This design was run with a modified .lib file in place of the original IHP SG13G2 PDK's. Gate delays, capacitances and power were changed (see the excerpt below), so these are not the results of the original IHP SG13G2. The PDK's .lef, .gds and wire RC files are unchanged.

--- config.mk ---
export PLATFORM = ihp-sg13g2
export DESIGN_NAME = pipeline_hazard_ctrl
export DESIGN_NICKNAME = d
export VERILOG_FILES = /design/src/rtl/pipeline_hazard_ctrl.sv
export SDC_FILE = /design/constraint.sdc
export NUM_CORES = 1
export LEC_CHECK = 0
export ABC_AREA = 1
export BUFFER_PORTS_ARGS = -buffer_cell sg13g2_buf_4
export CORE_MARGIN = 30
export CORE_UTILIZATION = 56
export CTS_BUF_LIST = sg13g2_buf_4 sg13g2_buf_8 sg13g2_buf_16
export DETAILED_ROUTE_END_ITERATION = 8
export LIB_FILES = /design/modified/sg13g2_stdcell_typ_1p20V_25C.lib
export PLACE_DENSITY = 0.87
export SYNTH_ARGS = -nofsm -noshare
export SYNTH_HDL_FRONTEND = slang
export SYNTH_SLANG_ARGS = --single-unit
export TNS_END_PERCENT = 100
--- constraint.sdc ---
create_clock -name clk -period 2.6 [get_ports clk]
set_input_delay 0.13 -clock clk [delete_from_list [all_inputs] [get_ports clk]]
set_output_delay 0.13 -clock clk [all_outputs]
set_load 0.05 [all_outputs]
--- src/rtl/pipeline_hazard_ctrl.sv ---
// Hazard and sequencing controller for the 5-stage integer pipeline: load-use bubbles,
// multi-cycle divider handshake, taken-branch flush and EX operand forwarding selects.
module pipeline_hazard_ctrl #(
    parameter int unsigned DIV_TIMEOUT = 64,
    parameter int unsigned CNT_W       = 16
) (
    input  logic             clk,
    input  logic             reset,
    input  logic [4:0]       id_rs1_addr,
    input  logic [4:0]       id_rs2_addr,
    input  logic             id_uses_rs1,
    input  logic             id_uses_rs2,
    input  logic [4:0]       ex_rs1_addr,
    input  logic [4:0]       ex_rs2_addr,
    input  logic [4:0]       ex_rd_addr,
    input  logic             ex_is_load,
    input  logic             ex_div_instr,
    input  logic             ex_branch_taken,
    input  logic             div_busy,
    input  logic [4:0]       mem_rd_addr,
    input  logic             mem_reg_write,
    input  logic [4:0]       wb_rd_addr,
    input  logic             wb_reg_write,
    output logic             stall_if,
    output logic             stall_id,
    output logic             stall_ex,
    output logic             bubble_ex,
    output logic             flush_id,
    output logic             div_start,
    output logic [1:0]       fwd_a_sel,
    output logic [1:0]       fwd_b_sel,
    output logic [CNT_W-1:0] stall_count
);

    localparam int unsigned   TO_W    = (DIV_TIMEOUT > 1) ? $clog2(DIV_TIMEOUT) : 1;
    localparam logic [TO_W-1:0] TO_LAST = TO_W'(DIV_TIMEOUT - 1);

    typedef enum logic [1:0] {StRun, StDivWait, StDivDone} state_e;

    state_e           state_q, state_d;
    logic [TO_W-1:0]  to_q, to_d;
    logic             busy_seen_q, busy_seen_d;
    logic [CNT_W-1:0] stall_count_q;
    logic             load_use;

    function automatic logic [1:0] fwd_sel(input logic [4:0] rs,
                                           input logic [4:0] mem_rd, input logic mem_we,
                                           input logic [4:0] wb_rd, input logic wb_we);
        logic [1:0] sel;
        sel = 2'b00;
        if (rs != 5'd0 && mem_we && mem_rd == rs) begin
            sel = 2'b01;
        end else if (rs != 5'd0 && wb_we && wb_rd == rs) begin
            sel = 2'b10;
        end
        return sel;
    endfunction

    always_comb begin
        load_use = ex_is_load && (ex_rd_addr != 5'd0) &&
                   ((id_uses_rs1 && id_rs1_addr == ex_rd_addr) ||
                    (id_uses_rs2 && id_rs2_addr == ex_rd_addr));
    end

    always_comb begin
        state_d     = state_q;
        to_d        = to_q;
        busy_seen_d = busy_seen_q;
        stall_if    = 1'b0;
        stall_id    = 1'b0;
        stall_ex    = 1'b0;
        bubble_ex   = 1'b0;
        flush_id    = 1'b0;
        div_start   = 1'b0;
        fwd_a_sel   = fwd_sel(ex_rs1_addr, mem_rd_addr, mem_reg_write, wb_rd_addr, wb_reg_write);
        fwd_b_sel   = fwd_sel(ex_rs2_addr, mem_rd_addr, mem_reg_write, wb_rd_addr, wb_reg_write);

        unique case (state_q)
            StRun: begin
                if (ex_branch_taken) begin
                    flush_id  = 1'b1;
                    bubble_ex = 1'b1;
                end else if (ex_div_instr) begin
                    div_start   = 1'b1;
                    stall_if    = 1'b1;
                    stall_id    = 1'b1;
                    stall_ex    = 1'b1;
                    state_d     = StDivWait;
                    to_d        = '0;
                    busy_seen_d = 1'b0;
                end else if (load_use) begin
                    stall_if  = 1'b1;
                    stall_id  = 1'b1;
                    bubble_ex = 1'b1;
                end
            end
            StDivWait: begin
                stall_if = 1'b1;
                stall_id = 1'b1;
                stall_ex = 1'b1;
                // Done once busy has gone high and come back low; timeout is a safety net.
                if ((busy_seen_q && !div_busy) || to_q == TO_LAST) begin
                    state_d = StDivDone;
                end else begin
                    to_d = to_q + TO_W'(1);
                    if (div_busy) begin
                        busy_seen_d = 1'b1;
                    end
                end
            end
            StDivDone: begin
                if (ex_branch_taken) begin
                    flush_id  = 1'b1;
                    bubble_ex = 1'b1;
                end
                state_d = StRun;
            end
            default: begin
                state_d = StRun;
            end
        endcase

        if (reset) begin
            stall_if  = 1'b0;
            stall_id  = 1'b0;
            stall_ex  = 1'b0;
            bubble_ex = 1'b0;
            flush_id  = 1'b0;
            div_start = 1'b0;
            fwd_a_sel = 2'b00;
            fwd_b_sel = 2'b00;
        end
    end

    always_ff @(posedge clk) begin
        if (reset) begin
            state_q     <= StRun;
            to_q        <= '0;
            busy_seen_q <= 1'b0;
        end else begin
            state_q     <= state_d;
            to_q        <= to_d;
            busy_seen_q <= busy_seen_d;
        end
    end

    always_ff @(posedge clk) begin
        if (reset) begin
            stall_count_q <= '0;
        end else if (stall_if && stall_count_q != '1) begin
            stall_count_q <= stall_count_q + CNT_W'(1);
        end
    end

    assign stall_count = stall_count_q;

endmodule

--- ihp-sg13g2_excerpts/config.mk ---
# Some lines of ihp-sg13g2/config.mk
# The design's config.mk overrides what is set with ?=.
export DONT_USE_CELLS += \
sg13g2_lgcp_1 \
sg13g2_sighold \
sg13g2_slgcp_1 \
sg13g2_dfrbp_2
export MIN_ROUTING_LAYER    ?= Metal2
export MAX_ROUTING_LAYER    ?= Metal5
--- ihp-sg13g2_excerpts/tech.lef ---
# Some lines of ihp-sg13g2/lef/sg13g2_tech.lef
LAYER Metal2
  TYPE ROUTING ;
  DIRECTION VERTICAL ;
  PITCH 0.48 ;
  WIDTH 0.20 ;
END Metal2
LAYER Metal3
  TYPE ROUTING ;
  DIRECTION HORIZONTAL ;
  PITCH 0.42 ;
  WIDTH 0.20 ;
END Metal3
LAYER Metal4
  TYPE ROUTING ;
  DIRECTION VERTICAL ;
  PITCH 0.48 ;
  WIDTH 0.20 ;
END Metal4
LAYER Metal5
  TYPE ROUTING ;
  DIRECTION HORIZONTAL ;
  PITCH 0.42 ;
  WIDTH 0.20 ;
END Metal5
# Some lines of ihp-sg13g2/lef/sg13g2_stdcell.lef
SITE CoreSite
  CLASS CORE ;
  SIZE 0.48 BY 3.78 ;
END CoreSite
--- ihp-sg13g2_excerpts/setRC.tcl ---
# Some lines of ihp-sg13g2/setRC.tcl
# Resistance in kohm and capacitance in pF, per um of wire. Final timing uses extracted values instead.
set_layer_rc -layer Metal2 -resistance 2.53519E-03 -capacitance 1.69121E-04
set_layer_rc -layer Metal3 -resistance 1.54329E-03 -capacitance 1.82832E-04
set_layer_rc -layer Metal4 -resistance 6.31424E-04 -capacitance 1.66454E-04
set_layer_rc -layer Metal5 -resistance 6.84051E-04 -capacitance 8.57431E-05
set_wire_rc -signal -resistance 2.07259E-03 -capacitance 1.73072E-04
set_wire_rc -clock -resistance 2.48603E-03 -capacitance 1.44812E-04
--- ihp-sg13g2_excerpts/modified/cells.lib ---
/* modified .lib: these are not the original PDK's values */
/* Excerpt of the modified library that the flow read. It holds, for a selection of cell families,
   the type with the most total area after synthesis of the first run. It also covers part of the
   worst setup path after layout of the first run. Some of that path's arcs have their delay table,
   with only the index points near the path's slews and loads. The other tables are samples, cut to
   their first index points. Everything else is left out. */
/* /design/modified/sg13g2_stdcell_typ_1p20V_25C.lib (modified) */
library (sg13g2_stdcell_typ_1p20V_25C) {
  delay_model : table_lookup;
  capacitive_load_unit (1,pf);
  leakage_power_unit : "1pW";
  time_unit : "1ns";
  voltage_unit : "1V";
  input_threshold_pct_fall : 50;
  input_threshold_pct_rise : 50;
  nom_voltage : 1.2;
  output_threshold_pct_fall : 50;
  output_threshold_pct_rise : 50;
  slew_lower_threshold_pct_fall : 20;
  slew_lower_threshold_pct_rise : 20;
  slew_upper_threshold_pct_fall : 80;
  slew_upper_threshold_pct_rise : 80;
  power_lut_template (POWER_7x7ds1) {
    variable_1 : input_transition_time;
    variable_2 : total_output_net_capacitance;
  }
  lu_table_template (TIMING_DELAY_7x7ds1) {
    variable_1 : input_net_transition;
    variable_2 : total_output_net_capacitance;
  }
  power_lut_template (passive_POWER_7x1ds1) {
    variable_1 : input_transition_time;
  }
  cell (sg13g2_a21oi_1) {
    area : 9.072;
    cell_leakage_power : 66.3967;
    pin (Y) {
      direction : "output";
      function : "!((A1*A2)+B1)";
      timing () {
        related_pin : "A1";
        timing_sense : negative_unate;
        timing_type : combinational;
        cell_rise (TIMING_DELAY_7x7ds1) {
          index_1 ("0.0186, 0.0966, 0.174");
          index_2 ("0.001, 0.0234, 0.039");
          values ( \
            "0.0356518, 0.135814, 0.204239", \
            "0.0552123, 0.160483, 0.22923", \
            "0.0659198, 0.181224, 0.250846" \
          );
        }
      }
    }
    pin (A1) {
      direction : "input";
      capacitance : 0.00232072;
      rise_capacitance : 0.00229916;
      fall_capacitance : 0.00234228;
    }
    pin (A2) {
      direction : "input";
      capacitance : 0.00234811;
      rise_capacitance : 0.00238378;
      fall_capacitance : 0.00231243;
    }
    pin (B1) {
      direction : "input";
      capacitance : 0.00221628;
      rise_capacitance : 0.00227058;
      fall_capacitance : 0.002162;
    }
  }
  cell (sg13g2_and4_1) {
    area : 14.5152;
    cell_leakage_power : 115.451;
    pin (X) {
      direction : "output";
      function : "(A*B*C*D)";
      timing () {
        related_pin : "A";
        timing_sense : positive_unate;
        timing_type : combinational;
        cell_rise (TIMING_DELAY_7x7ds1) {
          index_1 ("0.0186, 0.0966, 0.174");
          index_2 ("0.001, 0.0234, 0.039");
          values ( \
            "0.141091, 0.243846, 0.30035", \
            "0.178386, 0.281992, 0.338396", \
            "0.208847, 0.31359, 0.370369" \
          );
        }
      }
    }
    pin (A) {
      direction : "input";
      capacitance : 0.0020854;
      rise_capacitance : 0.00207363;
      fall_capacitance : 0.00209716;
    }
    pin (B) {
      direction : "input";
      capacitance : 0.0021963;
      rise_capacitance : 0.00222663;
      fall_capacitance : 0.00216595;
    }
    pin (C) {
      direction : "input";
      capacitance : 0.00219225;
      rise_capacitance : 0.00223077;
      fall_capacitance : 0.00215372;
    }
    pin (D) {
      direction : "input";
      capacitance : 0.00219925;
      rise_capacitance : 0.00224609;
      fall_capacitance : 0.00215241;
    }
  }
  cell (sg13g2_buf_1) {
    area : 7.2576;
    cell_leakage_power : 55.1585;
    pin (X) {
      direction : "output";
      function : "A";
      timing () {
        related_pin : "A";
        timing_sense : positive_unate;
        timing_type : combinational;
        cell_rise (TIMING_DELAY_7x7ds1) {
          index_1 ("0.0186, 0.0966");
          index_2 ("0.001, 0.0234");
          values ( \
            "0.0427428, 0.0991709", \
            "0.0713579, 0.128336" \
          );
        }
      }
    }
    pin (A) {
      direction : "input";
      capacitance : 0.00174281;
      rise_capacitance : 0.0017654;
      fall_capacitance : 0.00172022;
    }
  }
  cell (sg13g2_dfrbpq_1) {
    area : 48.9888;
    cell_leakage_power : 280.784;
    pin (Q) {
      direction : "output";
      function : "IQ";
      timing () {
        related_pin : "CLK";
        timing_sense : non_unate;
        timing_type : rising_edge;
        cell_rise (TIMING_DELAY_7x7ds1) {
          index_1 ("0.0186, 0.0966");
          index_2 ("0.001, 0.0234");
          values ( \
            "0.131302, 0.186107", \
            "0.162862, 0.21815" \
          );
        }
      }
    }
    pin (CLK) {
      direction : "input";
      capacitance : 0.00235423;
      rise_capacitance : 0.00252395;
      fall_capacitance : 0.00215622;
      internal_power () {
        rise_power (passive_POWER_7x1ds1) {
          index_1 ("0.0186, 0.0966");
          values ( \
            "0.0104945, 0.0101275" \
          );
        }
      }
    }
    pin (D) {
      direction : "input";
      capacitance : 0.00120668;
      rise_capacitance : 0.0011981;
      fall_capacitance : 0.00121526;
    }
    pin (RESET_B) {
      direction : "input";
      capacitance : 0.00432366;
      rise_capacitance : 0.0043321;
      fall_capacitance : 0.00431662;
    }
    ff (IQ,IQN) {
      clear : "RESET_B'";
      clocked_on : "CLK";
      next_state : "D";
    }
  }
  cell (sg13g2_inv_1) {
    area : 5.4432;
    cell_leakage_power : 30.2415;
    pin (Y) {
      direction : "output";
      function : "!(A)";
      timing () {
        related_pin : "A";
        timing_sense : negative_unate;
        timing_type : combinational;
        cell_rise (TIMING_DELAY_7x7ds1) {
          index_1 ("0.0186, 0.0966, 0.174");
          index_2 ("0.001, 0.0234");
          values ( \
            "0.0162461, 0.0670686", \
            "0.0314684, 0.100629", \
            "0.0390728, 0.127214" \
          );
        }
      }
      internal_power () {
        related_pin : "A";
        rise_power (POWER_7x7ds1) {
          index_1 ("0.0186, 0.0966, 0.174");
          index_2 ("0.001, 0.0234, 0.039");
          values ( \
            "0.0013058, 0.00167918, 0.00167404", \
            "0.00130541, 0.00147133, 0.00153726", \
            "0.0014632, 0.00142343, 0.00146326" \
          );
        }
      }
    }
    pin (A) {
      direction : "input";
      capacitance : 0.00252336;
      rise_capacitance : 0.0025689;
      fall_capacitance : 0.00247782;
    }
  }
  cell (sg13g2_nand2_1) {
    area : 7.2576;
    pin (Y) {
      direction : "output";
      function : "!(A*B)";
      timing () {
        related_pin : "A";
        timing_sense : negative_unate;
        timing_type : combinational;
        cell_fall (TIMING_DELAY_7x7ds1) {
          index_1 ("0.0966, 0.174, 0.3294");
          index_2 ("0.001, 0.0234");
          values ( \
            "0.0709278, 0.221903", \
            "0.0881354, 0.269605", \
            "0.111668, 0.344588" \
          );
        }
      }
    }
    pin (A) {
      direction : "input";
      capacitance : 0.00271277;
      rise_capacitance : 0.00275198;
      fall_capacitance : 0.00267357;
    }
    pin (B) {
      direction : "input";
      capacitance : 0.00279943;
      rise_capacitance : 0.00291027;
      fall_capacitance : 0.00268859;
    }
  }
  cell (sg13g2_nand2_2) {
    area : 10.8864;
    pin (Y) {
      direction : "output";
      function : "!(A*B)";
      timing () {
        related_pin : "B";
        timing_sense : negative_unate;
        timing_type : combinational;
        cell_fall (TIMING_DELAY_7x7ds1) {
          index_1 ("0.0186, 0.0966");
          index_2 ("0.001, 0.0468");
          values ( \
            "0.0449433, 0.178468", \
            "0.0768564, 0.228005" \
          );
        }
      }
    }
    pin (A) {
      direction : "input";
      capacitance : 0.00525612;
      rise_capacitance : 0.00534317;
      fall_capacitance : 0.00516909;
    }
    pin (B) {
      direction : "input";
      capacitance : 0.00537034;
      rise_capacitance : 0.00559517;
      fall_capacitance : 0.00514551;
    }
  }
  cell (sg13g2_nand4_1) {
    area : 10.8864;
    cell_leakage_power : 40.2916;
    pin (Y) {
      direction : "output";
      function : "!(A*B*C*D)";
    }
    pin (A) {
      direction : "input";
      capacitance : 0.00269877;
      rise_capacitance : 0.00272832;
      fall_capacitance : 0.00266921;
    }
    pin (B) {
      direction : "input";
      capacitance : 0.00282972;
      rise_capacitance : 0.00292056;
      fall_capacitance : 0.00273887;
    }
    pin (C) {
      direction : "input";
      capacitance : 0.00284733;
      rise_capacitance : 0.00295011;
      fall_capacitance : 0.00274454;
    }
    pin (D) {
      direction : "input";
      capacitance : 0.00281938;
      rise_capacitance : 0.00293399;
      fall_capacitance : 0.00270477;
    }
  }
  cell (sg13g2_nor2_1) {
    area : 7.2576;
    cell_leakage_power : 56.388;
    pin (Y) {
      direction : "output";
      function : "!(A+B)";
      internal_power () {
        related_pin : "B";
        rise_power (POWER_7x7ds1) {
          index_1 ("0.0186, 0.0966");
          index_2 ("0.001, 0.0234, 0.039");
          values ( \
            "0.00257644, 0.00305833, 0.00306122", \
            "0.00248022, 0.00276618, 0.00280715" \
          );
        }
      }
    }
    pin (A) {
      direction : "input";
      capacitance : 0.00215888;
      rise_capacitance : 0.00213865;
      fall_capacitance : 0.00217912;
    }
    pin (B) {
      direction : "input";
      capacitance : 0.00207253;
      rise_capacitance : 0.00212487;
      fall_capacitance : 0.00202019;
    }
  }
  cell (sg13g2_nor3_1) {
    area : 9.072;
    pin (Y) {
      direction : "output";
      function : "!(A+B+C)";
      timing () {
        related_pin : "C";
        timing_sense : negative_unate;
        timing_type : combinational;
        cell_rise (TIMING_DELAY_7x7ds1) {
          index_1 ("0.0186, 0.0966, 0.174");
          index_2 ("0.001, 0.0234, 0.039");
          values ( \
            "0.0577185, 0.268698, 0.412143", \
            "0.0839244, 0.299586, 0.443594", \
            "0.101218, 0.331429, 0.475108" \
          );
        }
      }
    }
    pin (A) {
      direction : "input";
      capacitance : 0.0021378;
      rise_capacitance : 0.00210879;
      fall_capacitance : 0.00216679;
    }
    pin (B) {
      direction : "input";
      capacitance : 0.0021458;
      rise_capacitance : 0.00213898;
      fall_capacitance : 0.00215263;
    }
    pin (C) {
      direction : "input";
      capacitance : 0.00205812;
      rise_capacitance : 0.00211309;
      fall_capacitance : 0.00200315;
    }
  }
  cell (sg13g2_nor4_1) {
    area : 10.8864;
    pin (Y) {
      direction : "output";
      function : "!(A+B+C+D)";
      timing () {
        related_pin : "D";
        timing_sense : negative_unate;
        timing_type : combinational;
        cell_rise (TIMING_DELAY_7x7ds1) {
          index_1 ("0.0186, 0.0966, 0.174");
          index_2 ("0.001, 0.0234");
          values ( \
            "0.0748465, 0.357718", \
            "0.100527, 0.384468", \
            "0.120474, 0.412925" \
          );
        }
      }
    }
    pin (A) {
      direction : "input";
      capacitance : 0.00212059;
      rise_capacitance : 0.0020962;
      fall_capacitance : 0.00214497;
    }
    pin (B) {
      direction : "input";
      capacitance : 0.00213213;
      rise_capacitance : 0.00212565;
      fall_capacitance : 0.00213861;
    }
    pin (C) {
      direction : "input";
      capacitance : 0.00211035;
      rise_capacitance : 0.00212018;
      fall_capacitance : 0.00210052;
    }
    pin (D) {
      direction : "input";
      capacitance : 0.00201114;
      rise_capacitance : 0.00207637;
      fall_capacitance : 0.00194592;
    }
  }
  cell (sg13g2_o21ai_1) {
    area : 9.072;
    cell_leakage_power : 82.316;
    pin (Y) {
      direction : "output";
      function : "!((A1+A2)*B1)";
      timing () {
        related_pin : "A1";
        timing_sense : negative_unate;
        timing_type : combinational;
        cell_rise (TIMING_DELAY_7x7ds1) {
          index_1 ("0.0186, 0.0966, 0.174");
          index_2 ("0.001, 0.0234");
          values ( \
            "0.0661731, 0.221391", \
            "0.0943948, 0.253472", \
            "0.112745, 0.280927" \
          );
        }
      }
    }
    pin (A1) {
      direction : "input";
      capacitance : 0.00242752;
      rise_capacitance : 0.00249421;
      fall_capacitance : 0.00236082;
    }
    pin (A2) {
      direction : "input";
      capacitance : 0.00240523;
      rise_capacitance : 0.00253983;
      fall_capacitance : 0.00227064;
    }
    pin (B1) {
      direction : "input";
      capacitance : 0.00231093;
      rise_capacitance : 0.00237573;
      fall_capacitance : 0.00224614;
    }
  }
  cell (sg13g2_tiehi) {
    area : 7.2576;
    cell_leakage_power : 24.9684;
    pin (L_HI) {
      direction : "output";
      function : "1";
    }
  }
  cell (sg13g2_xnor2_1) {
    area : 14.5152;
    cell_leakage_power : 149.971;
    pin (Y) {
      direction : "output";
      function : "!(A^B)";
      timing () {
        related_pin : "A";
        timing_sense : non_unate;
        timing_type : combinational;
        cell_rise (TIMING_DELAY_7x7ds1) {
          index_1 ("0.0186, 0.0966, 0.174");
          index_2 ("0.001, 0.0234");
          values ( \
            "0.0467806, 0.160317", \
            "0.0704665, 0.187981", \
            "0.0851806, 0.211876" \
          );
        }
      }
    }
    pin (A) {
      direction : "input";
      capacitance : 0.00393525;
      rise_capacitance : 0.00395849;
      fall_capacitance : 0.00391202;
    }
    pin (B) {
      direction : "input";
      capacitance : 0.00356182;
      rise_capacitance : 0.00357673;
      fall_capacitance : 0.00354691;
    }
  }
}
(results with the modified .lib)
The excerpt's cells in the synthesized netlist of the first run
{"cell_type": "dfrbpq_1", "count": 25, "total_area_um2": 1224.7}
{"cell_type": "inv_1", "count": 76, "total_area_um2": 413.7}
{"cell_type": "nor2_1", "count": 46, "total_area_um2": 333.8}
{"cell_type": "a21oi_1", "count": 30, "total_area_um2": 272.2}
{"cell_type": "xnor2_1", "count": 12, "total_area_um2": 174.2}
{"cell_type": "nor3_1", "count": 18, "total_area_um2": 163.3}
{"cell_type": "nor4_1", "count": 6, "total_area_um2": 65.3}
{"cell_type": "nand4_1", "count": 5, "total_area_um2": 54.4}
{"cell_type": "nand2_1", "count": 6, "total_area_um2": 43.5}
{"cell_type": "o21ai_1", "count": 4, "total_area_um2": 36.3}
{"cell_type": "buf_1", "count": 4, "total_area_um2": 29.0}
{"cell_type": "nand2_2", "count": 2, "total_area_um2": 21.8}
{"cell_type": "and4_1", "count": 1, "total_area_um2": 14.5}
{"cell_type": "tiehi", "count": 1, "total_area_um2": 7.3}
{"cell_type": "other types (12)", "count": 41, "total_area_um2": 502.4}
{"cell_type": "total", "count": 277, "total_area_um2": 3356.4}

Cell delays on the worst setup path of the routed design of the first run
Extracted parasitics: loads include the wires, and delays are computed at the effective capacitance, not at the whole load.
{"block": "layout_launch", "path_type": "reg2reg", "launch_clk_at_ns": 0.1524}
{"cell_type": "dfrbpq_1", "arc": "CLK -> Q", "edges": "rise -> rise", "input_wire_delay_ns": 0.0000, "input_slew_ns": 0.0383, "load_pF": 0.0227, "arc_delay_ns": 0.1924}
{"cell_type": "nand2_2", "arc": "B -> Y", "edges": "rise -> fall", "input_wire_delay_ns": 0.0001, "input_slew_ns": 0.0830, "load_pF": 0.0099, "arc_delay_ns": 0.1001}
{"cell_type": "nor4_2", "arc": "D -> Y", "edges": "fall -> rise", "input_wire_delay_ns": 0.0001, "input_slew_ns": 0.0689, "load_pF": 0.0118, "arc_delay_ns": 0.1504}
{"cell_type": "nand2_1", "arc": "A -> Y", "edges": "rise -> fall", "input_wire_delay_ns": 0.0002, "input_slew_ns": 0.1653, "load_pF": 0.0063, "arc_delay_ns": 0.1282}
{"cell_type": "nor3_1", "arc": "C -> Y", "edges": "fall -> rise", "input_wire_delay_ns": 0.0001, "input_slew_ns": 0.0940, "load_pF": 0.0055, "arc_delay_ns": 0.1261}
{"cell_type": "nand2_1", "arc": "A -> Y", "edges": "rise -> fall", "input_wire_delay_ns": 0.0000, "input_slew_ns": 0.1230, "load_pF": 0.0068, "arc_delay_ns": 0.1182}
{"cell_type": "nor4_1", "arc": "D -> Y", "edges": "fall -> rise", "input_wire_delay_ns": 0.0000, "input_slew_ns": 0.0876, "load_pF": 0.0128, "arc_delay_ns": 0.2471}
{"cell_type": "nand2_1", "arc": "A -> Y", "edges": "rise -> fall", "input_wire_delay_ns": 0.0001, "input_slew_ns": 0.2884, "load_pF": 0.0066, "arc_delay_ns": 0.1601}
{"cell_type": "nor4_1", "arc": "D -> Y", "edges": "fall -> rise", "input_wire_delay_ns": 0.0000, "input_slew_ns": 0.1203, "load_pF": 0.0066, "arc_delay_ns": 0.1776}
{"cell_type": "nor2_1", "arc": "B -> Y", "edges": "rise -> fall", "input_wire_delay_ns": 0.0001, "input_slew_ns": 0.1829, "load_pF": 0.0024, "arc_delay_ns": 0.0647}
{"cell_type": "nor2_1", "arc": "B -> Y", "edges": "fall -> rise", "input_wire_delay_ns": 0.0000, "input_slew_ns": 0.0455, "load_pF": 0.0023, "arc_delay_ns": 0.0539}
{"block": "layout_path_end", "arrival_time_ns": 1.6720, "required_ns": 2.6535, "path_slack_ns": 0.9815}

(results with the modified .lib)
==> run_results.csv, run 1 <==
group,metric,value,unit
status,outcome,"complete, no violations",
worst_setup_path,cp-start-kind,"register",
cells_and_area,fin_nets,424,
die,num_tap_cells,0,
die,fp-row-count,20,
placement,placed_cells_incl_taps,372,
cts,count_of_buffers_added_by_post_cts_timing_repair_for_setup,0,
sta,finClkSkew,0.00228,ns
die,area_of_the_core,5810,µm²
cts,cts_resized,0,
drt,metal4_length,123,µm
worst_hold_path,hold_start,"reset",
sta,fin_tns_setup,0,ns
drt,drt-metal2-wl,5090,µm
yosys,ys.flop_type,"sg13g2_dfrbpq_1",
placement,dpl-instance-area,4550,µm²
cts,htree_num_levels,2,
drt,dr.pass1.iters,4,
cts,cts_hold_repair.buffers,0,
yosys,yosys_warnings,1,
pwr,pwr-share-seq,64.5,%
sta,final-hold-violation-count,0,
drt,ant_nets,0,
worst_setup_path,critical_path_required,2.65,ns
sta,fmaxAchievable,618,MHz
die,initial_utilization,57.8,%
worst_setup_path,timing.rr.start,"stall_count[1]",
worst_setup_path,crit_path_max_fanout,5,
drt,drt_iter0_markers,65,
worst_setup_path,rrSetupSlack,0.98,ns
yosys,postSynthCellCount,277,
die,die_width,137,µm
drt,route.final.wire_length,8060,µm
drt,route.detailed.drc,0,
cells_and_area,antenna_cells_inserted,0,
cells_and_area,drive_above_1_share,22.4,%
yosys,yosys_register_bits,25,
drt,dr_wl_metal3,2840,µm
sta,max_slew_headroom,87.3,%
placement,place_congestion,0.515,
pwr,power.density_cell_area,170,nW/µm²
global_routing,track_usage,5.78,%
pwr,comb_power_share,18.1,%
pwr,leakagePower,52.4,nW
yosys,synth_most_common_cell,"sg13g2_inv_1",
worst_setup_path,r2r.worst_path.cells,10,
drt,detail_route.vias_per_cell,5.06,
yosys,synth_area_leader_cell,"sg13g2_dfrbpq_1",
worst_hold_path,worst_hold_path.endpoint,"state_q[1]",
worst_setup_path,crit_type,"reg2reg",
yosys,netlist_area,3360,µm²
cts,clock_tree_from_tritoncts,"built",
pwr,total_power,0.790,mW
sta,final_min_period_over_clock_period,62.3,%
sta,finalWorstPathRequiredPeriod,1.62,ns
pwr,max-vdd-ir-drop,0.00305,V
die,die_y,137,µm
die,die_area,18900,µm²
drt,vias,1921,
pwr,share_clk_of_total_power,17.4,%
cts,root_buffer,"sg13g2_buf_4",
yosys,synth.yosys.seq_area_share,36.5,%
global_routing,grt_antenna_before_repair,0,
yosys,netlist_top_cells_count,"sg13g2_inv_1 (76), sg13g2_nor2_1 (46), sg13g2_a21oi_1 (30)",
worst_setup_path,critical_path_arrival,1.67,ns
global_routing,overflow,0,
cts,cts_sinks,25,
sta,worst-slew-pin-transition,0.318,ns
yosys,synth_cell_type_count,26,
global_routing,grt_max_degree,9,
global_routing,grt_pass1_vias,1932,
drt,topRoutingLayerUsed,"Metal4",
worst_hold_path,hold_path_class,"in2reg",
sta,drv_fanout,0,
global_routing,grt_pass1_wl,12600,µm
worst_setup_path,crit_path_end_kind,"register",
cells_and_area,finalNonFillerCells,380,
worst_setup_path,r2r-end,"stall_count[15]",
cts,cts_made_buffers,5,
flow_run,drv.max_cap_violation_count,0,
pwr,p_switching,0.148,mW
sta,total_count_of_max_transition_violations_in_the_final_report,0,
die,boundaryPins,71,
cts,clk_latency,0.15,ns
placement,port_buffers,70,
yosys,syn-mean-instance-area,12.1,µm²
pwr,p_int,0.642,mW
cts,clkTransAtPathRegs,0.04,ns
cells_and_area,post-route-cell-area,4640,µm²
drt,final_routed_wire_length_divided_by_cell_count,21.2,µm
placement,place_worst_setup_slack,1.02,ns
sta,finalSetupViolations,0,
worst_setup_path,beginning_of_the_critical_path,"stall_count[1]",
worst_hold_path,timing.hold.worst_path_depth,2,
cts,clk_path_buf_depth,2,
yosys,synthDominantCellAreaShare,36.5,%
sta,rsz_0062_raised_after_global_routing,"false",
yosys,synth.area.top_cells,"sg13g2_dfrbpq_1 (36%), sg13g2_inv_1 (12%), sg13g2_nor2_1 (9.9%)",
sta,finalWorstSetupSlack,0.981,ns
cells_and_area,layout-area-overhead-vs-synth,38.1,%
pwr,power.switching_fraction,18.7,%
placement,post-dp-hpwl,7190,µm
-- kinds of logic (layout without fill, tap and decap cells) --
group	count (synthesis)	count (layout)	share of synthesized area (%)
flops	25	25	36.5
xor+xnor	19	19	8.22
simple gates	106	106	28.2
other cells	1	25	0.216
compound gates	45	45	13.3
buf+inv	81	160	13.6
-- worst max-delay path by stage --
stage          slack (ns)  depth (start not counted)         endpoint
6_report             0.98                         10  stall_count[15]
3_3_place_gp         1.16                         10  stall_count[15]
3_5_place_dp         1.02                         10  stall_count[15]
4_1_cts              1.00                         10  stall_count[15]
2_1_floorplan        1.03                         10   stall_count[0]
5_1_grt              0.79                         10  stall_count[15]
-- stage by stage --
stage / hold WS (ns) / util (%)
2_1_floorplan: 0.210 / -
3_3_place_gp: 0.218 / 78.3
3_5_place_dp: 0.221 / 78.3
4_1_cts: 0.103 / 79.8
5_1_grt: 0.101 / 79.8
6_report: 0.108 / 79.8
-- sequential cells by signal, summed over array words and instances, names as in the netlist --
signal       flops
state_q          2
busy_seen_q      1
stall_count     16
to_q             6
-- metal layers --
layer   vias up  track usage, %
Metal1     1073               -
Metal2      811            16.5
Metal3       37            7.63
Metal4        0               0
Metal5        -               0
-- cell type report --
class                           count  area, µm²
Inverter                           76        414
Sequential cell                    25       1220
Timing Repair Buffer               76       1060
Fill cell                         261       1170
Tie cell                           25        181
Clock inverter                      3       16.3
Clock buffer                        5       72.6
Multi-Input combinational cell    170       1670
-- worst max-delay path, stage by stage, from the launching register on --
cell             delay, ns
sg13g2_dfrbpq_1       0.19
sg13g2_nand2_2        0.10
sg13g2_nor4_2         0.15
sg13g2_nand2_1        0.13
sg13g2_nor3_1         0.13
sg13g2_nand2_1        0.12
sg13g2_nor4_1         0.25
sg13g2_nand2_1        0.16
sg13g2_nor4_1         0.18
sg13g2_nor2_1         0.06
sg13g2_nor2_1         0.05
-- power groups by stage --
stage	combinational [mW]	clock [mW]	sequential [mW]
floorplan	0.0747	0	0.521
global placement	0.140	0	0.515
detailed placement	0.142	0	0.516
CTS	0.143	0.143	0.510
global route	0.157	0.156	0.510
finish	0.143	0.137	0.510
-- cell usage in the layout, fill, tap and decap left out, types with 6 or more instances in the layout --
cell	Yosys	routed
sg13g2_dfrbpq_1	25	25
sg13g2_nor4_1	6	6
sg13g2_inv_1	76	79
sg13g2_a22oi_1	6	6
sg13g2_nor2_1	46	46
sg13g2_a21oi_1	30	30
sg13g2_buf_4	1	75
sg13g2_xnor2_1	12	12
sg13g2_buf_1	4	6
sg13g2_xor2_1	7	7
sg13g2_nor2b_1	8	8
sg13g2_tiehi	1	25
sg13g2_nor3_1	18	18
sg13g2_nand2_1	6	6
Power figures use the tool's default switching activity.
==> inputs of run 2 (changes only) <==
CORE_UTILIZATION = 52   (was 56)
PLACE_DENSITY = 0.82   (was 0.87)
clock period = 1.6 ns   (was 2.6 ns; I/O delays follow)
(results with the modified .lib)
==> run 2 against run 1 <==
The flow now finishes with violations (setup timing); register-to-register slack worse by 1.0 ns; clock power increased by 66%; highest routed layer unchanged; combinational power increased by 76%; worst hold slack got worse by 0.055 ns; maximum frequency down 2.8%.
==> run_results.csv, run 2 (synthesis results as in run 1) <==
group,metric,value,unit
pwr,pwr-share-seq,63.4,%
cells_and_area,antenna_cells_inserted,0,
cts,root_buffer,"sg13g2_buf_4",
cells_and_area,largest_register_ffs,16,
flow_run,drv.max_cap_violation_count,0,
die,boundaryPins,71,
worst_setup_path,timing.rr.start,"stall_count[0]",
cts,clock_tree_from_tritoncts,"built",
die,area_of_the_core,6330,µm²
sta,finalWorstPathRequiredPeriod,1.67,ns
sta,final-hold-violation-count,0,
sta,fin_tns_setup,-0.444,ns
sta,worst-slew-pin-transition,0.407,ns
worst_setup_path,timing.critical_path.to,"stall_count[4]",
drt,detail_route.vias_per_cell,5.18,
die,die_y,140,µm
global_routing,grt_max_degree,9,
placement,dpl-instance-area,4560,µm²
sta,final_min_period_over_clock_period,104,%
cts,cts_made_buffers,5,
worst_hold_path,hold_path_class,"in2reg",
cells_and_area,drive_above_1_share,28.8,%
pwr,p_switching,0.253,mW
cells_and_area,finalNonFillerCells,396,
sta,finClkSkew,0.00358,ns
cells_and_area,fin_nets,440,
sta,finalWorstSetupSlack,-0.0659,ns
drt,vias,2050,
die,die_width,140,µm
worst_setup_path,rrSetupSlack,-0.07,ns
sta,total_count_of_max_transition_violations_in_the_final_report,0,
placement,port_buffers,70,
pwr,comb_power_share,19.2,%
global_routing,track_usage,5.72,%
worst_setup_path,crit_path_max_fanout,8,
sta,fmaxAchievable,600,MHz
cells_and_area,layout-area-overhead-vs-synth,45.8,%
drt,drt_iter0_markers,149,
die,fp-row-count,21,
sta,max_slew_headroom,83.8,%
drt,route.final.wire_length,8610,µm
drt,ant_nets,0,
pwr,power.density_cell_area,267,nW/µm²
global_routing,grt_antenna_before_repair,0,
worst_hold_path,timing.hold.worst_path_depth,2,
worst_setup_path,crit_type,"reg2reg",
placement,place_worst_setup_slack,0.0958,ns
worst_setup_path,critical_path_arrival,1.73,ns
worst_setup_path,crit_path_end_kind,"register",
worst_setup_path,beginning_of_the_critical_path,"stall_count[0]",
die,initial_utilization,53.1,%
global_routing,grt_pass1_wl,12500,µm
placement,post-dp-hpwl,7110,µm
cells_and_area,mostFrequentLayoutCells,"sg13g2_inv_1 (78), sg13g2_buf_4 (76), sg13g2_nor2_1 (36), sg13g2_tiehi (25), sg13g2_dfrbpq_1 (23)",
pwr,max-vdd-ir-drop,0.00528,V
status,failed_checks,"setup timing",
sta,finalSetupViolations,14,
placement,place_congestion,0.501,
drt,route.detailed.drc,0,
cts,cts_hold_repair.buffers,0,
worst_setup_path,critical_path_required,1.66,ns
global_routing,overflow,0,
die,die_area,19700,µm²
status,outcome,"complete, but fails checks",
cts,cts_sinks,25,
pwr,power.switching_fraction,19.3,%
cts,htree_num_levels,2,
pwr,share_clk_of_total_power,17.4,%
worst_setup_path,cp-start-kind,"register",
worst_setup_path,r2r-end,"stall_count[4]",
cells_and_area,post-route-cell-area,4900,µm²
pwr,leakagePower,61.5,nW
sta,drv_fanout,0,
placement,placed_cells_incl_taps,374,
pwr,p_int,1.05,mW
drt,final_routed_wire_length_divided_by_cell_count,21.7,µm
die,num_tap_cells,0,
drt,dr.pass1.iters,4,
cts,clk_path_buf_depth,2,
cts,clk_latency,0.16,ns
global_routing,grt_pass1_vias,1914,
sta,rsz_0062_raised_after_global_routing,"true",
cells_and_area,layout_commonest_cell,"sg13g2_inv_1",
cts,clkTransAtPathRegs,0.04,ns
worst_setup_path,r2r.worst_path.cells,11,
cells_and_area,finish.utilization,77.4,%
[run 2: changes by cell type in the layout (fill, tap and decap cells not counted), moves of 2 or more]
cell / delta
sg13g2_a21oi_1: -12
sg13g2_nor2_2: +10
sg13g2_dfrbpq_1: -2
sg13g2_dfrbpq_2: +2
sg13g2_buf_1: +13
sg13g2_nor2_1: -10
sg13g2_a21oi_2: +12
[run 2: power groups by stage]
stage               logic (mW)  registers (mW)  clock network, mW
detailed placement       0.233           0.837                  0
global route             0.275           0.829              0.260
floorplan                0.121           0.846                  0
CTS                      0.234           0.828              0.240
finish                   0.251           0.829              0.228
global placement         0.229           0.837                  0
[run 2: metrics by stage]
step	hold WS, ns	power (mW)
floorplan	0.177	0.968
global placement	0.216	1.07
detailed placement	0.219	1.07
CTS	0.0459	1.30
global route	0.0485	1.36
finish	0.0527	1.31
[run 2: how the worst min path moves through the flow]
stage,start,end,slack [ns]
floorplan,div_busy,busy_seen_q,0.18
global placement,reset,state_q[0],0.22
detailed placement,reset,state_q[0],0.22
CTS,reset,state_q[0],0.05
global route,reset,state_q[0],0.05
finish,reset,state_q[0],0.05
[run 2: critical path, cell delays in order (launching register included)]
cell             delay, ns
sg13g2_dfrbpq_2       0.17
sg13g2_nand2_2        0.08
sg13g2_nor4_2         0.20
sg13g2_nand3_1        0.21
sg13g2_nor4_2         0.24
sg13g2_nand2_2        0.14
sg13g2_nor4_2         0.19
sg13g2_buf_4          0.14
sg13g2_a21oi_2        0.06
sg13g2_nor2_2         0.08
sg13g2_inv_2          0.03
sg13g2_a21oi_2        0.03
[run 2: cell type report]
class                   count  area (µm²)
repair buffers             92        1200
clock inverters             3        16.3
fillers                   292        1430
tie cells                  25         181
multi-input cells         170        1780
clock buffers               5        72.6
inverters                  76         415
flip-flops and latches     25        1230
[run 2: timing repair]
action                     CTS  global route
setup endpoints to repair    0            13
setup buffers                0            14
gates resized for setup      0            31
[run 2: metal layers]
| layer | wire, µm | global-route usage, % | vias to the layer above |
|---|---|---|---|
| Metal5 | 0 | 0 | - |
| Metal4 | 364 | 0.185 | 0 |
| Metal3 | 2860 | 6.97 | 51 |
| Metal2 | 5380 | 16.9 | 893 |
| Metal1 | - | - | 1106 |
==> inputs of run 3 (changes only) <==
CAP_MARGIN = 20   (was unset)
CORE_MARGIN = 24   (was 30)
(results with the modified .lib)
==> run 3 against run 2 <==
The run now ends clean; sequential cell count is the same; critical path depth did not move; core utilization up 0.36 points; first-iteration DRC count is 44% lower; clock skew increased by 0.0012 ns; routed wire length down 8.5%; combinational power decreased by 6%; largest power group unchanged; clock power is 2% lower; worst setup slack gained 0.21 ns.
==> run_results.csv, run 3 (synthesis results as in run 1) <==
group,metric,value,unit
die,num_tap_cells,0,
cts,root_buffer,"sg13g2_buf_4",
cells_and_area,final.fill_count,271,
die,fp-row-count,20,
cells_and_area,antenna_cells_inserted,0,
drt,ant_nets,0,
cells_and_area,largest_register_ffs,16,
sta,finalWorstSetupSlack,0.143,ns
placement,port_buffers,70,
status,outcome,"complete, no violations",
pwr,power.density_cell_area,273,nW/µm²
pwr,max-vdd-ir-drop,0.00395,V
worst_setup_path,critical-path-max-stage-delay,0.19,ns
sta,total_count_of_max_transition_violations_in_the_final_report,0,
cells_and_area,layout_commonest_cell,"sg13g2_inv_1",
worst_setup_path,beginning_of_the_critical_path,"stall_count[1]",
sta,fmaxAchievable,686,MHz
placement,place_worst_setup_slack,0.0419,ns
placement,place_congestion,0.493,
sta,final_min_period_over_clock_period,91.1,%
sta,rsz_0062_raised_after_global_routing,"false",
cts,clk_latency,0.16,ns
cells_and_area,mostFrequentLayoutCells,"sg13g2_inv_1 (79), sg13g2_buf_4 (75), sg13g2_nor2_1 (46), sg13g2_a21oi_1 (30)",
drt,vias,1948,
worst_setup_path,r2r-end,"stall_count[7]",
die,die_width,128,µm
sta,max_slew_headroom,88.0,%
die,die_y,128,µm
worst_setup_path,timing.rr.start,"stall_count[1]",
worst_setup_path,cp-start-kind,"register",
die,die_area,16500,µm²
sta,finalSetupViolations,0,
sta,final-hold-violation-count,0,
worst_setup_path,crit_type,"reg2reg",
cells_and_area,finalNonFillerCells,386,
worst_hold_path,hold_path_class,"in2reg",
placement,post-dp-hpwl,6800,µm
cells_and_area,drive_above_1_share,23.3,%
cts,clk_path_buf_depth,2,
cts,cts_hold_repair.buffers,0,
sta,drv_fanout,0,
drt,route.detailed.drc,0,
worst_setup_path,critical_path_required,1.66,ns
cts,cts_sinks,25,
flow_run,drv.max_cap_violation_count,0,
sta,worst-slew-pin-transition,0.301,ns
global_routing,track_usage,6.67,%
worst_setup_path,crit_path_max_fanout,8,
cts,cts_made_buffers,5,
global_routing,grt_max_degree,9,
worst_setup_path,critical_path_arrival,1.51,ns
drt,route.final.wire_length,7880,µm
drt,dr.pass1.iters,4,
cts,htree_num_levels,2,
global_routing,grt_pass1_vias,1949,
drt,drt_iter0_markers,83,
die,boundaryPins,71,
sta,finClkSkew,0.00482,ns
worst_setup_path,critPathSlowestCell,"sg13g2_dfrbpq_1",
drt,final_routed_wire_length_divided_by_cell_count,20.4,µm
sta,finalWorstPathRequiredPeriod,1.46,ns
global_routing,grt_antenna_before_repair,0,
worst_setup_path,crit_path_frequent_cell,"sg13g2_nor4_2",
cells_and_area,fin_nets,430,
worst_setup_path,r2r.worst_path.cells,11,
worst_setup_path,crit_path_end_kind,"register",
die,area_of_the_core,6060,µm²
die,initial_utilization,55.4,%
pwr,leakagePower,58.0,nW
placement,placed_cells_incl_taps,374,
cts,clock_tree_from_tritoncts,"built",
sta,fin_tns_setup,0,ns
cells_and_area,layout-area-overhead-vs-synth,40.4,%
global_routing,overflow,0,
worst_setup_path,timing.critical_path.to,"stall_count[7]",
worst_setup_path,path_cells,"nand2_2 > nor4_2 > nand3_1 > nor4_2 > nand2_2 > nor4_2 > buf_2 > a21oi_1 > nor2_1 > inv_1 > a21oi_1",
worst_setup_path,rrSetupSlack,0.14,ns
drt,detail_route.vias_per_cell,5.05,
global_routing,grt_pass1_wl,12100,µm
cts,clkTransAtPathRegs,0.04,ns
run 3: cell types whose count changed in the layout (fill, tap and decap cells not counted), sizes merged:
cell  previous run  this run
buf             97        87
run 3: through the flow:
step	power (mW)	util, %	hold WS, ns	area, µm²
after floorplan	0.968	-	0.177	3530
after global placement	1.06	75.3	0.219	4560
after detailed placement	1.07	75.3	0.223	4560
after CTS	1.30	76.8	0.0716	4650
after global routing	1.35	77.8	0.0692	4710
final	1.29	77.8	0.0764	4710
run 3: worst max-delay path: cells and delay by family (launching register included):
| kind | cells | cell delay [ns] |
|---|---|---|
| AOI/OAI and AO/OA | 2 | 0.10 |
| buffers and inverters | 2 | 0.16 |
| DFF | 1 | 0.19 |
| and+or+nand+nor | 7 | 0.92 |
run 3: metal layers:
layer | routed length [µm] | track usage (%) | part of all wire [%] | vias to the layer above
Metal2 | 4870 | 18.9 | 62 | 822
Metal1 | - | - | - | 1085
Metal3 | 2840 | 8.94 | 36 | 41
Metal4 | 170 | 0 | 2.2 | 0
Metal5 | 0 | 0 | 0 | -
run 3: power breakdown:
part           switching, mW  internal [mW]
sequential           0.00762          0.821
clock                  0.119          0.104
combinational          0.116          0.120
run 3: cell type report:
class	instances	area, µm²	area share [%]
Sequential cell	25	1220	26.0
Multi-Input combinational cell	170	1700	36.0
Clock buffer	5	72.6	1.54
Inverter	76	414	8.78
Tie cell	25	181	3.85
Clock inverter	3	16.3	0.347
Timing Repair Buffer	82	1110	23.5
run 3: what timing repair did:
action,CTS,global route
endpoints found under the setup margin,0,11
gates resized for setup,0,4
setup buffers,0,4
run 3: worst min-delay path by stage:
stage | from | to | cells after the start
2_1_floorplan | div_busy | busy_seen_q | 2
3_3_place_gp | busy_seen_q | busy_seen_q | 2
3_5_place_dp | busy_seen_q | busy_seen_q | 2
4_1_cts | div_busy | busy_seen_q | 3
5_1_grt | div_busy | busy_seen_q | 3
6_report | div_busy | busy_seen_q | 3
